### config.mk
export PLATFORM = asap7
export DESIGN_NAME = iq_dequant
export DESIGN_NICKNAME = d
export VERILOG_FILES = /design/src/rtl/iq_dequant_pkg.sv /design/src/rtl/iq_sat_mul.sv /design/src/rtl/iq_dequant.sv
export SDC_FILE = /design/constraint.sdc
export NUM_CORES = 1
export LEC_CHECK = 0
export BUFFER_PORTS_ARGS = -buffer_cell BUFx4_ASAP7_75t_R
export CAP_MARGIN = 20
export CORE_MARGIN = 1.2
export CORE_UTILIZATION = 55
export CORNER = BC
export CTS_CLUSTER_DIAMETER = 40
export CTS_CLUSTER_SIZE = 30
export DETAILED_ROUTE_END_ITERATION = 7
export PLACE_DENSITY = 0.84
export RECOVER_POWER = 50
export SYNTH_ARGS = -nofsm -noshare
export SYNTH_HDL_FRONTEND = slang
export SYNTH_SLANG_ARGS = --single-unit
### constraint.sdc
# times in ps, capacitances in fF
create_clock -name clk -period 630 [get_ports clk]
set_input_delay 126 -clock clk [delete_from_list [all_inputs] [get_ports clk]]
set_output_delay 126 -clock clk [all_outputs]
set_load 1 [all_outputs]
### src/rtl/iq_dequant_pkg.sv
// Shared widths, block length and FSM encodings for the dequant stage.
package iq_dequant_pkg;
  localparam int COEF_W_D  = 12;
  localparam int Q_W_D     = 8;
  localparam int OUT_W_D   = 16;
  localparam int BLOCK_LEN = 64;
  localparam int IDX_W     = 6;

  typedef enum logic {
    IDLE = 1'b0,
    RUN  = 1'b1
  } state_e;
endpackage

### src/rtl/iq_sat_mul.sv
// Signed coefficient times unsigned quant value, clamped to OUT_W signed.
module iq_sat_mul #(
  parameter int COEF_W = 12,
  parameter int Q_W    = 8,
  parameter int OUT_W  = 16
) (
  input  logic signed [COEF_W-1:0] i_coef,
  input  logic        [Q_W-1:0]    i_q,
  output logic signed [OUT_W-1:0]  o_res
);
  // One extra bit lets the unsigned operand ride as a positive signed value.
  localparam int PW = COEF_W + Q_W + 1;
  localparam logic signed [PW-1:0] MAXV = {{(PW-OUT_W+1){1'b0}}, {(OUT_W-1){1'b1}}};
  localparam logic signed [PW-1:0] MINV = {{(PW-OUT_W+1){1'b1}}, {(OUT_W-1){1'b0}}};

  logic signed [PW-1:0] w_a, w_b, w_prod;

  assign w_a    = PW'(i_coef);
  assign w_b    = {{(PW-Q_W){1'b0}}, i_q};
  assign w_prod = w_a * w_b;

  // Clamp anything outside the output range to the nearest rail.
  always_comb begin
    o_res = w_prod[OUT_W-1:0];
    if (w_prod > MAXV)      o_res = MAXV[OUT_W-1:0];
    else if (w_prod < MINV) o_res = MINV[OUT_W-1:0];
  end
endmodule

### src/rtl/iq_dequant.sv
// JPEG inverse quantization: index coefficients, fetch romq, multiply, saturate.
module iq_dequant
  import iq_dequant_pkg::*;
#(
  parameter int COEF_W = COEF_W_D,
  parameter int Q_W    = Q_W_D,
  parameter int OUT_W  = OUT_W_D
) (
  input  logic                     clk,
  input  logic                     rst_n,
  input  logic                     in_valid,
  output logic                     in_ready,
  input  logic signed [COEF_W-1:0] in_coef,
  input  logic                     in_sob,
  output logic [IDX_W-1:0]         rom_a,
  input  logic [Q_W-1:0]           rom_d,
  output logic                     out_valid,
  input  logic                     out_ready,
  output logic signed [OUT_W-1:0]  out_coef,
  output logic                     out_eob,
  output logic                     sync_err
);
  localparam logic [IDX_W-1:0] LAST = IDX_W'(BLOCK_LEN - 1);

  state_e                   r_state, w_state_nxt;
  logic [IDX_W-1:0]         r_idx, w_idx_nxt, w_fwd_idx;
  logic                     w_stall, w_acc, w_fwd, w_sync;
  logic                     r_s1_vld, r_s1_eob;
  logic signed [COEF_W-1:0] r_s1_coef;
  logic [IDX_W-1:0]         r_s1_idx;
  logic                     r_out_valid, r_out_eob, r_sync_err;
  logic signed [OUT_W-1:0]  r_out_coef, w_prod_sat;

  // Whole pipe advances together; only the output register can stall it.
  assign w_stall  = r_out_valid && !out_ready;
  assign in_ready = !w_stall;
  assign w_acc    = in_valid && in_ready;

  // While stalled keep S1's address so rom_d stays aligned with S1.
  assign rom_a = w_stall ? r_s1_idx : w_fwd_idx;

  // Block tracking: decide forward/drop, next index and resync.
  always_comb begin
    w_state_nxt = r_state;
    w_idx_nxt   = r_idx;
    w_fwd       = 1'b0;
    w_sync      = 1'b0;
    w_fwd_idx   = in_sob ? '0 : r_idx;
    if (r_state == IDLE) begin
      if (w_acc && in_sob) begin
        w_fwd       = 1'b1;
        w_idx_nxt   = IDX_W'(1);
        w_state_nxt = RUN;
      end
    end else if (w_acc) begin
      w_fwd = 1'b1;
      if (in_sob) begin
        w_sync    = (r_idx != '0);
        w_idx_nxt = IDX_W'(1);
      end else if (r_idx == LAST) begin
        w_idx_nxt   = '0;
        w_state_nxt = IDLE;
      end else begin
        w_idx_nxt = r_idx + IDX_W'(1);
      end
    end
  end

  // FSM state and index counter.
  always_ff @(posedge clk or negedge rst_n) begin
    if (!rst_n) begin
      r_state <= IDLE;
      r_idx   <= '0;
    end else begin
      r_state <= w_state_nxt;
      r_idx   <= w_idx_nxt;
    end
  end

  // S1: hold coefficient and index while romq looks up the quant value.
  always_ff @(posedge clk or negedge rst_n) begin
    if (!rst_n) begin
      r_s1_vld  <= 1'b0;
      r_s1_coef <= '0;
      r_s1_idx  <= '0;
      r_s1_eob  <= 1'b0;
    end else if (!w_stall) begin
      r_s1_vld <= w_fwd;
      if (w_fwd) begin
        r_s1_coef <= in_coef;
        r_s1_idx  <= w_fwd_idx;
        r_s1_eob  <= (w_fwd_idx == LAST);
      end
    end
  end

  iq_sat_mul #(.COEF_W(COEF_W), .Q_W(Q_W), .OUT_W(OUT_W)) u_mul (
    .i_coef (r_s1_coef),
    .i_q    (rom_d),
    .o_res  (w_prod_sat)
  );

  // S2: output register; payload only changes when a new coefficient lands.
  always_ff @(posedge clk or negedge rst_n) begin
    if (!rst_n) begin
      r_out_valid <= 1'b0;
      r_out_coef  <= '0;
      r_out_eob   <= 1'b0;
    end else if (!w_stall) begin
      r_out_valid <= r_s1_vld;
      if (r_s1_vld) begin
        r_out_coef <= w_prod_sat;
        r_out_eob  <= r_s1_eob;
      end
    end
  end

  // One-cycle resync pulse.
  always_ff @(posedge clk or negedge rst_n) begin
    if (!rst_n) r_sync_err <= 1'b0;
    else        r_sync_err <= w_sync;
  end

  assign out_valid = r_out_valid;
  assign out_coef  = r_out_coef;
  assign out_eob   = r_out_eob;
  assign sync_err  = r_sync_err;
endmodule

==> results of run 1 <==
[power by group through the flow]
| stage | sequential [µW] | combinational [µW] | clock, µW |
|---|---|---|---|
| finish | 166 | 1210 | 70.7 |
| global route | 168 | 1260 | 74.5 |
| CTS | 166 | 1210 | 71.5 |
| detailed placement | 169 | 1210 | 0 |
| global placement | 168 | 1200 | 0 |
| floorplan | 161 | 1060 | 0 |
[stage by stage]
stage          TNS [ps]  power (µW)  hold WS, ps  cell area, µm²  cells
2_1_floorplan    -25.80        1226        36.03           89.43    757
4_1_cts               0        1451        37.34           97.37    899
5_1_grt               0        1506        38.25           97.34    899
3_5_place_dp     -175.6        1382        37.33           96.45    891
3_3_place_gp     -44.07        1366        36.86           96.45    891
6_report              0        1449        37.09           97.34    899
[path summary, 6_finish.rpt]
check	slack, ps	cells past startpoint	end
max	31	19	out_coef[7]
min reg2reg	37	1	out_valid
max in group asynchronous	493	1	out_coef[14]
min in group asynchronous	106	1	r_s1_idx[3]
min	37	1	out_valid
max reg2reg	43	19	out_coef[7]
[layout make-up]
cell class	count	area (µm²)
clock inverters	2	0.1750
multi-input cells	487	60.46
fillers	829	58.26
clock buffers	6	0.7436
flip-flops and latches	46	17.44
repair buffers	77	7.552
well taps	92	2.683
inverters	143	6.269
tie cells	46	2.012
[synthesized netlist by cell type (all sizes together) (9+ instances only)]
| library cell | n | area, µm² |
|---|---|---|
| OR3 | 20 | 1.750 |
| NAND2 | 26 | 2.274 |
| AND2 | 85 | 7.436 |
| OA211 | 26 | 3.033 |
| DFFASRHQN | 46 | 17.44 |
| INV | 143 | 6.269 |
| OA21 | 19 | 1.939 |
| OAI22 | 9 | 1.312 |
| BUF | 35 | 2.829 |
| AO221 | 14 | 2.187 |
| FA | 66 | 13.47 |
| OR2 | 31 | 2.712 |
| OAI21 | 14 | 1.633 |
| XOR2 | 17 | 2.726 |
| AO21 | 27 | 2.362 |
| MAJ | 14 | 1.837 |
| AND3 | 15 | 1.312 |
| NOR2 | 21 | 1.837 |
| XNOR2 | 38 | 6.138 |
[cells in the final DEF (no fill, tap or decap), types with 3 or more instances in the layout]
cell type    instances
NOR2x1              21
TIEHIx1             46
OR3x1               20
XNOR2x2             35
FAx1                66
AND2x2              84
XOR2x2              17
AO221x1              4
NAND2x1             26
BUFx4               54
OA21x2              19
AO22x1               3
AO31x2               6
INVx1              142
AO21x1              27
BUFx3               25
MAJx2               14
DFFASRHQNx1         46
OAI21x1             14
OAI22x1              9
XNOR2x1              3
AO221x2             10
AND4x1               7
OR2x2               31
AO32x1               3
AND3x1              15
OA211x2             26
AOI21x1              6
OR4x1                6
[per-layer routing]
metal | share of wire | vias to the layer above | track usage
M1 | - | 2275 | -
M2 | 0.35 | 3382 | 0.2069
M3 | 0.50 | 355 | 0.1781
M4 | 0.12 | 45 | 0.02594
M5 | 0.021 | 0 | 0.01162
M6 | 0 | 0 | 0
M7 | 0 | - | 0
[logic make-up (layout without fill, tap and decap cells)]
family,after synthesis,after routing,share of synthesized area
adder cells (fa/ha/maj),80,80,0.1760
AO/OA/AOI/OAI,135,135,0.1925
flip-flops,46,46,0.2005
XOR/XNOR,55,55,0.1019
buffers and inverters,178,228,0.1046
AND/OR/NAND/NOR,217,217,0.2240
other,1,46,0.0005029
[registers in the layout, summed over array words and instances, names as in the netlist]
register   count
r_s1_eob       1
sync_err       1
r_s1_idx       6
r_s1_vld       1
out_valid      1
r_state        1
out_eob        1
r_idx          6
out_coef      16
r_s1_coef     12
==> flow_summary_export.csv, run 1 <==
group,metric,value,unit
synthesis,async_flop_share,1.000,
global_route,grt_pass1_wl,2667,µm
sta,tightest_slew,142.4,ps
sta,min_period_over_period,0.9511,
die,initial_core_util,0.5589,
synthesis,syn_inst,712,
die,boundaryPins,51,
power,ir_drop,5011,µV
drt,initialDrtViolationCount,234,
drt,drc,0,
placement,portBuffers,50,
worst_setup_path,critPathKind,"input port to flop",
global_route,grt_pass1_vias,5695,
synthesis,ys_types,41,
placement,place.gp.congestion,0.6367,
worst_setup_path,crit_path_start_kind,"input port",
final_layout,final_layout_size_suffix_gt1_frac,0.4164,
global_route,grtUsageTotal,0.08708,
cts,cts_buffer_depth,2,
flow_run,maxCapViolations,0,
drt,m4RoutedLength,186,µm
worst_setup_path,cp-startpoint,"rom_d[1]",
power,sw_frac_of_total,0.4299,
worst_setup_path,critPathMaxFanout,15,
cts,postCtsSetupRepairBufs,0,
global_route,grt.overflow.total,0,
final_layout,final_core_util,0.6256,
worst_setup_path,r2r_start,"r_s1_coef[4]",
power,intPower,826.1,µW
die,core,155.6,µm²
placement,post-dp-hpwl,1351,µm
cts,clk_latency,45,ps
synthesis,syn_area,86.97,µm²
sta,finalSetupViolCount,0,
worst_setup_path,crit_top_cell,"FAx1",
power,powerDensity,14890,mW/mm²
worst_setup_path,crit_chain,"BUFx4, NAND2x1, FAx1, FAx1, XOR2x2, FAx1, INVx1, FAx1, MAJx2, AO211x2, AO22x2, OA21x2, OA21x2, OA21x2, XOR2x2, OR5x1, OAI22x1, BUFx6f, AO221x2",
cts,clk_pin_slew,23,ps
drt,wl_m3,785,µm
power,p_switching,623.0,µW
global_route,grt_max_degree,47,
sta,period_minus_slack,599.2,ps
drt,num_vias,6057,
drt,viasPerCell,6.737,
sta,max_freq,1.669,GHz
sta,hold_violations,0,
synthesis,seq_area_frac_synth,0.2005,
die,fp-row-count,46,
worst_setup_path,worst_path_dominant_cell_family,"adder cells",
worst_setup_path,required,659,ps
drt,firstDrtPassIters,4,
run_status,status,"completed",
min_path,hold_class,"flop to flop",
cts,htree_levels,2,
worst_setup_path,worstSetupEndpointType,"flop",
drt,wirelength,1555,µm
worst_setup_path,crit_buf_inv,3,
worst_setup_path,slowest_stage,"FAx1",
sta,drv_slew,0,
synthesis,avgSynthCellArea,0.1221,µm²
power,p_leak,0.06252,µW
synthesis,ys_ff_latch,46,
sta,rsz0062_at_grt,"false",
final_layout,syn2layout_area_growth,11.92,%
power,p_seq_frac,0.115,
synthesis,synth_warnings,1,
sta,relSlewSlack,0.5550,
power,p_comb_frac,0.837,
die,fp.dieH,14.97,µm
synthesis,ys.flop_type,"DFFASRHQNx1",
cts,numCtsBuffers,5,
min_path,hp-start,"r_s1_vld",
final_layout,finalNetCount,897,
placement,pre_cts_slack,-12.96,ps
sta,worst_slack,30.79,ps
power,p_clk_frac,0.049,
cts,cts-root-buf,"BUFx4",
die,dieArea,224.2,µm²
worst_setup_path,slowest_delay,64,ps
cts,clock-sinks,46,
cts,hold_buffers,0,
drt,wl_per_cell,1.730,µm
drt,wl_m2,551,µm
final_layout,antenna_cells,0,
worst_setup_path,cp.arrival,629,ps
cts,cts_tree,"done",
sta,finClkSkew,3.993,ps
cts,ctsResizeCount,0,
drt,antenna_left,0,
die,die_w,14.97,µm
(Power assumes the default switching activity.)
==> inputs of run 2 (changes only) <==
CAP_MARGIN = default   (was 20)
CTS_CLUSTER_SIZE = 10   (was 30)
PLACE_DENSITY = 0.81   (was 0.84)
clock period = 580 ps   (was 630 ps; I/O delays follow)
==> run 2 against run 1 <==
Compared with the run above: total power grew 24%; sequential power increased by 8%; combinational power up 27%; largest cell class unchanged.
==> flow_summary_export.csv, run 2 (same netlist as run 1, synthesis figures left out) <==
group,metric,value,unit
worst_setup_path,critPathKind,"input port to flop",
worst_setup_path,worstSetupEndpointType,"flop",
final_layout,finalNetCount,968,
final_layout,multiInputGateArea,60.70,µm²
sta,worst_slack,17.15,ps
cts,cts_tree,"done",
sta,period_minus_slack,562.8,ps
cts,cts-root-buf,"BUFx4",
final_layout,antenna_cells,0,
placement,post-dp-hpwl,1479,µm
die,fp-row-count,46,
placement,place.gp.congestion,0.6335,
min_path,hp-start,"r_s1_vld",
min_path,hold_class,"flop to flop",
worst_setup_path,r2r_start,"r_s1_coef[6]",
final_layout,fillers,728,
drt,num_vias,6440,
cts,clock-sinks,46,
cts,clk_latency,45,ps
cts,clk_pin_slew,21,ps
min_path,whs_path_depth,1,
worst_setup_path,slowest_stage,"FAx1",
global_route,grtUsageTotal,0.09460,
global_route,grt.overflow.total,0,
global_route,grt_pass1_wl,2864,µm
drt,wl_per_cell,1.740,µm
die,die_w,14.97,µm
drt,firstDrtPassIters,4,
worst_setup_path,rrSetupSlack,19,ps
power,p_leak,0.06952,µW
placement,portBuffers,50,
flow_run,maxCapViolations,0,
drt,antenna_left,0,
die,boundaryPins,51,
worst_setup_path,required,610,ps
run_status,status,"completed",
final_layout,final_cell_mix,"137 x INVx1, 92 x BUFx3, 82 x AND2x2, 66 x FAx1, 51 x BUFx4",
placement,pre_cts_slack,-37.56,ps
drt,wirelength,1688,µm
sta,drv_slew,0,
placement,dp_cells,956,
worst_setup_path,crit_path_start_kind,"input port",
worst_setup_path,crit_top_cell,"FAx1",
worst_setup_path,critPathMaxFanout,10,
sta,hold_violations,0,
final_layout,final_core_util,0.6705,
drt,initialDrtViolationCount,189,
worst_setup_path,cp.arrival,593,ps
cts,cts_buffer_depth,2,
power,powerDensity,17180,mW/mm²
final_layout,fin_cells,970,
cts,hold_buffers,0,
final_layout,seqCellArea,17.44,µm²
power,ir_drop,6031,µV
sta,relSlewSlack,0.4929,
final_layout,syn2layout_area_growth,19.97,%
sta,tightest_slew,162.3,ps
global_route,grt_max_degree,47,
sta,max_freq,1.777,GHz
worst_setup_path,crit_chain,"BUFx6f, NAND2x1, FAx1, FAx1, BUFx3, XOR2x2, FAx1, INVx1, FAx1, MAJx2, AO211x2, AO22x2, OA21x2, OA21x2, OA21x2, XOR2x2, OR5x1, OAI22x1, BUFx3, AO221x2",
worst_setup_path,slowest_delay,51,ps
die,initial_core_util,0.5589,
final_layout,layout_commonest_cell,"INVx1",
sta,finClkSkew,3.815,ps
drt,drc,0,
worst_setup_path,rr_worst_depth,20,
final_layout,largest_reg_flops,16,
sta,finalSetupViolCount,0,
sta,min_period_over_period,0.9704,
final_layout,final_layout_size_suffix_gt1_frac,0.4715,
cts,numCtsBuffers,5,
global_route,grt_pass1_vias,6353,
drt,viasPerCell,6.639,
worst_setup_path,timing.rr.end,"out_coef[14]",
die,dieArea,224.2,µm²
min_path,holdPathEnd,"out_valid",
die,fp.dieH,14.97,µm
cts,htree_levels,2,
die,core,155.6,µm²
==> run 2: changes by cell type in the layout (fill, tap and decap cells not counted) <==
| cell | delta |
|---|---|
| BUFx3 | +67 |
| BUFx6f | +6 |
| INVx1 | -5 |
| INVx2 | +5 |
| BUFx4 | -3 |
| AND2x2 | -2 |
| AND2x4 | +2 |
| NAND2x1 | -2 |
| NAND2x2 | +2 |
| BUFx12f | +1 |
| BUFx2 | +1 |
| INVx3 | -1 |
==> run 2: worst max-delay path by stage <==
stage	start	endpoint	slack, ps	cells after the start
2_1_floorplan	rom_d[0]	out_coef[5]	-43	22
6_report	rom_d[0]	out_coef[14]	17	20
3_5_place_dp	rom_d[1]	out_coef[6]	-38	20
5_1_grt	rom_d[2]	out_coef[14]	-1	21
3_3_place_gp	rom_d[3]	out_coef[5]	-25	20
4_1_cts	rom_d[1]	out_coef[6]	8	20
==> run 2: stage by stage <==
| stage | hold slack [ps] | power [µW] | instance area (µm²) | TNS (ps) |
|---|---|---|---|---|
| 2_1_floorplan | 36.03 | 1331 | 89.45 | -544.0 |
| 3_3_place_gp | 37.30 | 1672 | 102.4 | -346.4 |
| 3_5_place_dp | 36.98 | 1698 | 102.4 | -537.7 |
| 4_1_cts | 37.32 | 1774 | 103.3 | 0 |
| 6_report | 37.37 | 1792 | 104.3 | 0 |
| 5_1_grt | 38.70 | 1859 | 104.3 | -1.939 |
==> run 2: area by class of cell <==
class / instances / share of cell area
Multi-Input combinational cell: 487 / 0.5818
Sequential cell: 46 / 0.1671
Timing Repair Buffer: 148 / 0.1365
Inverter: 143 / 0.06079
Tap cell: 92 / 0.02571
Tie cell: 46 / 0.01928
Clock buffer: 7 / 0.007826
Clock inverter: 1 / 0.0009782
==> run 2: report_power, final <==
| group | total (µW) | internal, µW | switching, µW |
|---|---|---|---|
| Combinational | 1540 | 885 | 651 |
| Sequential | 180 | 153 | 26.9 |
| Clock | 76.3 | 36.0 | 40.3 |
| Total | 1790 | 1070 | 719 |
==> run 2: layer usage <==
layer | GRT usage | vias to the layer above | wire length (µm)
M7 | 0 | - | 0
M6 | 0 | 0 | 0
M5 | 0.01979 | 0 | 44
M4 | 0.02211 | 45 | 170
M3 | 0.2151 | 393 | 932
M2 | 0.1981 | 3588 | 540
M1 | - | 2414 | -
==> run 2: timing repair <==
action / in CTS / in global routing
setup buffers: 0 / 5
gates resized for setup: 0 / 17
setup endpoints to repair: 0 / 15
==> run 2: critical path: cells and delay by family <==
kind / cells / cell delay [ps]
adders and majority gates: 5 / 180
AOI/OAI and AO/OA: 7 / 130
xor gates and xnor gates: 2 / 45
buffers and inverters: 4 / 72
and+or+nand+nor: 2 / 45
==> inputs of run 3 (changes only) <==
SYNTH_HIERARCHICAL = 1   (was default)
SYNTH_MINIMUM_KEEP_SIZE = 0   (was default)
==> run 3 against run 2 <==
Compared with the run above: area after synthesis increased by 6.7%; register-to-register slack improved by 14 ps; final cell count increased by 6.1%; total power increased by 14%; critical path type unchanged; critical endpoint is now out_coef[13]; largest cell class unchanged; highest routed layer unchanged.
==> flow_summary_export.csv, run 3 <==
group,metric,value,unit
synthesis,avgSynthCellArea,0.1200,µm²
synthesis,synth_top_area_cell,"DFFASRHQNx1",
sta,finClkSkew,4.258,ps
min_path,hold_class,"flop to flop",
synthesis,syn_inst,773,
sta,period_minus_slack,565.8,ps
final_layout,finalNetCount,1025,
flow_run,maxCapViolations,0,
worst_setup_path,required,609,ps
sta,finalSetupViolCount,0,
cts,hold_buffers,0,
die,boundaryPins,51,
cts,cts_buffer_depth,2,
drt,firstDrtPassIters,4,
synthesis,yosys-top-cells-area,"DFFASRHQNx1 19%, FAx1 15%, AND2x2 11%",
sta,relSlewSlack,0.4919,
global_route,grt_max_degree,47,
drt,viasPerCell,6.377,
final_layout,largest_reg_flops,16,
final_layout,final_cell_mix,"146 x INVx1, 113 x AND2x2, 101 x BUFx3, 66 x FAx1, 53 x BUFx4",
drt,antenna_left,0,
synthesis,yosysMostFrequentCell,"INVx1",
final_layout,final_core_util,0.6669,
synthesis,ys.flop_type,"DFFASRHQNx1",
worst_setup_path,crit_path_start_kind,"input port",
sta,hold_violations,0,
drt,initialDrtViolationCount,181,
drt,drc,0,
power,powerDensity,18680,mW/mm²
worst_setup_path,critPathMaxFanout,14,
worst_setup_path,worstSetupEndpointType,"flop",
synthesis,async_flop_share,1.000,
die,die_w,15.39,µm
sta,tightest_slew,162.6,ps
synthesis,ys_types,44,
synthesis,syn_area,92.77,µm²
synthesis,ys_ff_latch,46,
global_route,grt_pass1_wl,2860,µm
min_path,whs_path_depth,1,
drt,wirelength,1672,µm
cts,clk_latency,44,ps
cts,numCtsBuffers,5,
global_route,grt.overflow.total,0,
power,ir_drop,5492,µV
synthesis,synth.top_cell.area_share,0.1880,
die,fp-row-count,47,
cts,clock-sinks,46,
sta,drv_slew,0,
cts,cts-root-buf,"BUFx4",
final_layout,layout_commonest_cell,"INVx1",
final_layout,syn2layout_area_growth,17.73,%
synthesis,netlist_top_cells_count,"148 x INVx1, 114 x AND2x2, 66 x FAx1",
drt,wl_per_cell,1.625,µm
synthesis,seq_area_frac_synth,0.1880,
worst_setup_path,rr_worst_depth,20,
power,p_leak,0.07363,µW
worst_setup_path,critPathKind,"input port to flop",
run_status,status,"completed",
synthesis,synth_warnings,33,
placement,place.gp.congestion,0.5760,
sta,tns,0,ps
die,initial_core_util,0.5665,
global_route,grt_pass1_vias,6337,
final_layout,antenna_cells,0,
die,core,163.8,µm²
die,dieArea,236.8,µm²
die,fp.dieH,15.39,µm
sta,max_freq,1.767,GHz
worst_setup_path,cp.arrival,594,ps
final_layout,final_layout_size_suffix_gt1_frac,0.4535,
cts,htree_levels,2,
drt,num_vias,6562,
cts,clk_pin_slew,22,ps
placement,portBuffers,50,
cts,cts_tree,"done",
placement,post-dp-hpwl,1435,µm
sta,min_period_over_period,0.9755,
global_route,grtUsageTotal,0.09108,
==> run 3: cells by family (layout without fill, tap and decap cells) <==
logic type               after synthesis  count (layout)  share of synthesized area
AND/OR/NAND/NOR                      255             255                     0.2507
AO/OA/AOI/OAI                        122             122                     0.1597
other                                  1              46                  0.0004715
adder cells (fa/ha/maj)               88              88                     0.1763
XOR/XNOR                              65              65                     0.1127
buffers and inverters                196             313                     0.1122
flip-flops                            46              46                     0.1880
==> run 3: final cells by class <==
type	instances	area (µm²)
Timing Repair Buffer	156	14.61
Sequential cell	46	17.44
Multi-Input combinational cell	530	64.92
Clock inverter	2	0.1750
Tie cell	46	2.012
Inverter	149	6.576
Clock buffer	6	0.7436
Tap cell	94	2.741
Fill cell	855	54.56
==> run 3: final timing paths <==
path / from / end / slack (ps)
min in group asynchronous: rst_n / out_coef[10] / 93
setup reg to reg: r_s1_coef[2] / out_coef[13] / 33
hold / removal: r_s1_eob / r_s1_eob / 40
setup / recovery: rom_d[3] / out_coef[13] / 14
max in group asynchronous: rst_n / r_s1_coef[10] / 448
hold reg to reg: r_s1_eob / r_s1_eob / 40
==> run 3: per-layer routing <==
| metal | wire length (µm) | share of wire | vias to the layer above | track usage |
|---|---|---|---|---|
| M1 | - | - | 2535 | - |
| M2 | 591 | 0.35 | 3691 | 0.2128 |
| M3 | 907 | 0.54 | 310 | 0.2007 |
| M4 | 154 | 0.092 | 26 | 0.01402 |
| M5 | 18 | 0.011 | 0 | 0.01021 |
| M6 | 0 | 0 | 0 | 0 |
| M7 | 0 | 0 | - | 0 |
==> run 3: power breakdown <==
part / switching, µW / leakage [µW] / internal, µW / total, µW
registers: 29.6 / 0.00510 / 143 / 172
logic: 777 / 0.0678 / 1010 / 1790
clock network: 41.8 / 0.000739 / 34.8 / 76.6
==> run 3: per-stage QoR <==
step	setup WS, ps	cells	power [µW]	hold slack (ps)	instance area, µm²
6_report	14.18	1029	2040	40.49	109.2
5_1_grt	-3.392	1029	2122	42.63	109.2
4_1_cts	0.6199	1025	2024	40.62	109.0
3_5_place_dp	-43.51	1017	1947	40.40	108.0
3_3_place_gp	-38.84	1017	1929	39.92	108.0
2_1_floorplan	-82.20	818	1550	38.14	95.51
==> run 3: repair_timing <==
item | CTS | global route
setup endpoints to repair | 0 | 15
setup buffers | 0 | 4
gates resized for setup | 0 | 0
==> run 3: worst max-delay path: stages <==
cell	delay [ps]
BUFx4	19
BUFx3	21
AND2x2	23
FAx1	31
INVx1	14
FAx1	32
INVx1	13
FAx1	32
INVx1	14
FAx1	44
BUFx3	22
OR2x2	18
MAJx2	20
MAJx2	20
MAJx2	20
OA21x2	12
OA31x2	19
XNOR2x2	22
AND3x1	23
BUFx6f	19
AO211x2	23
AO21x1	13
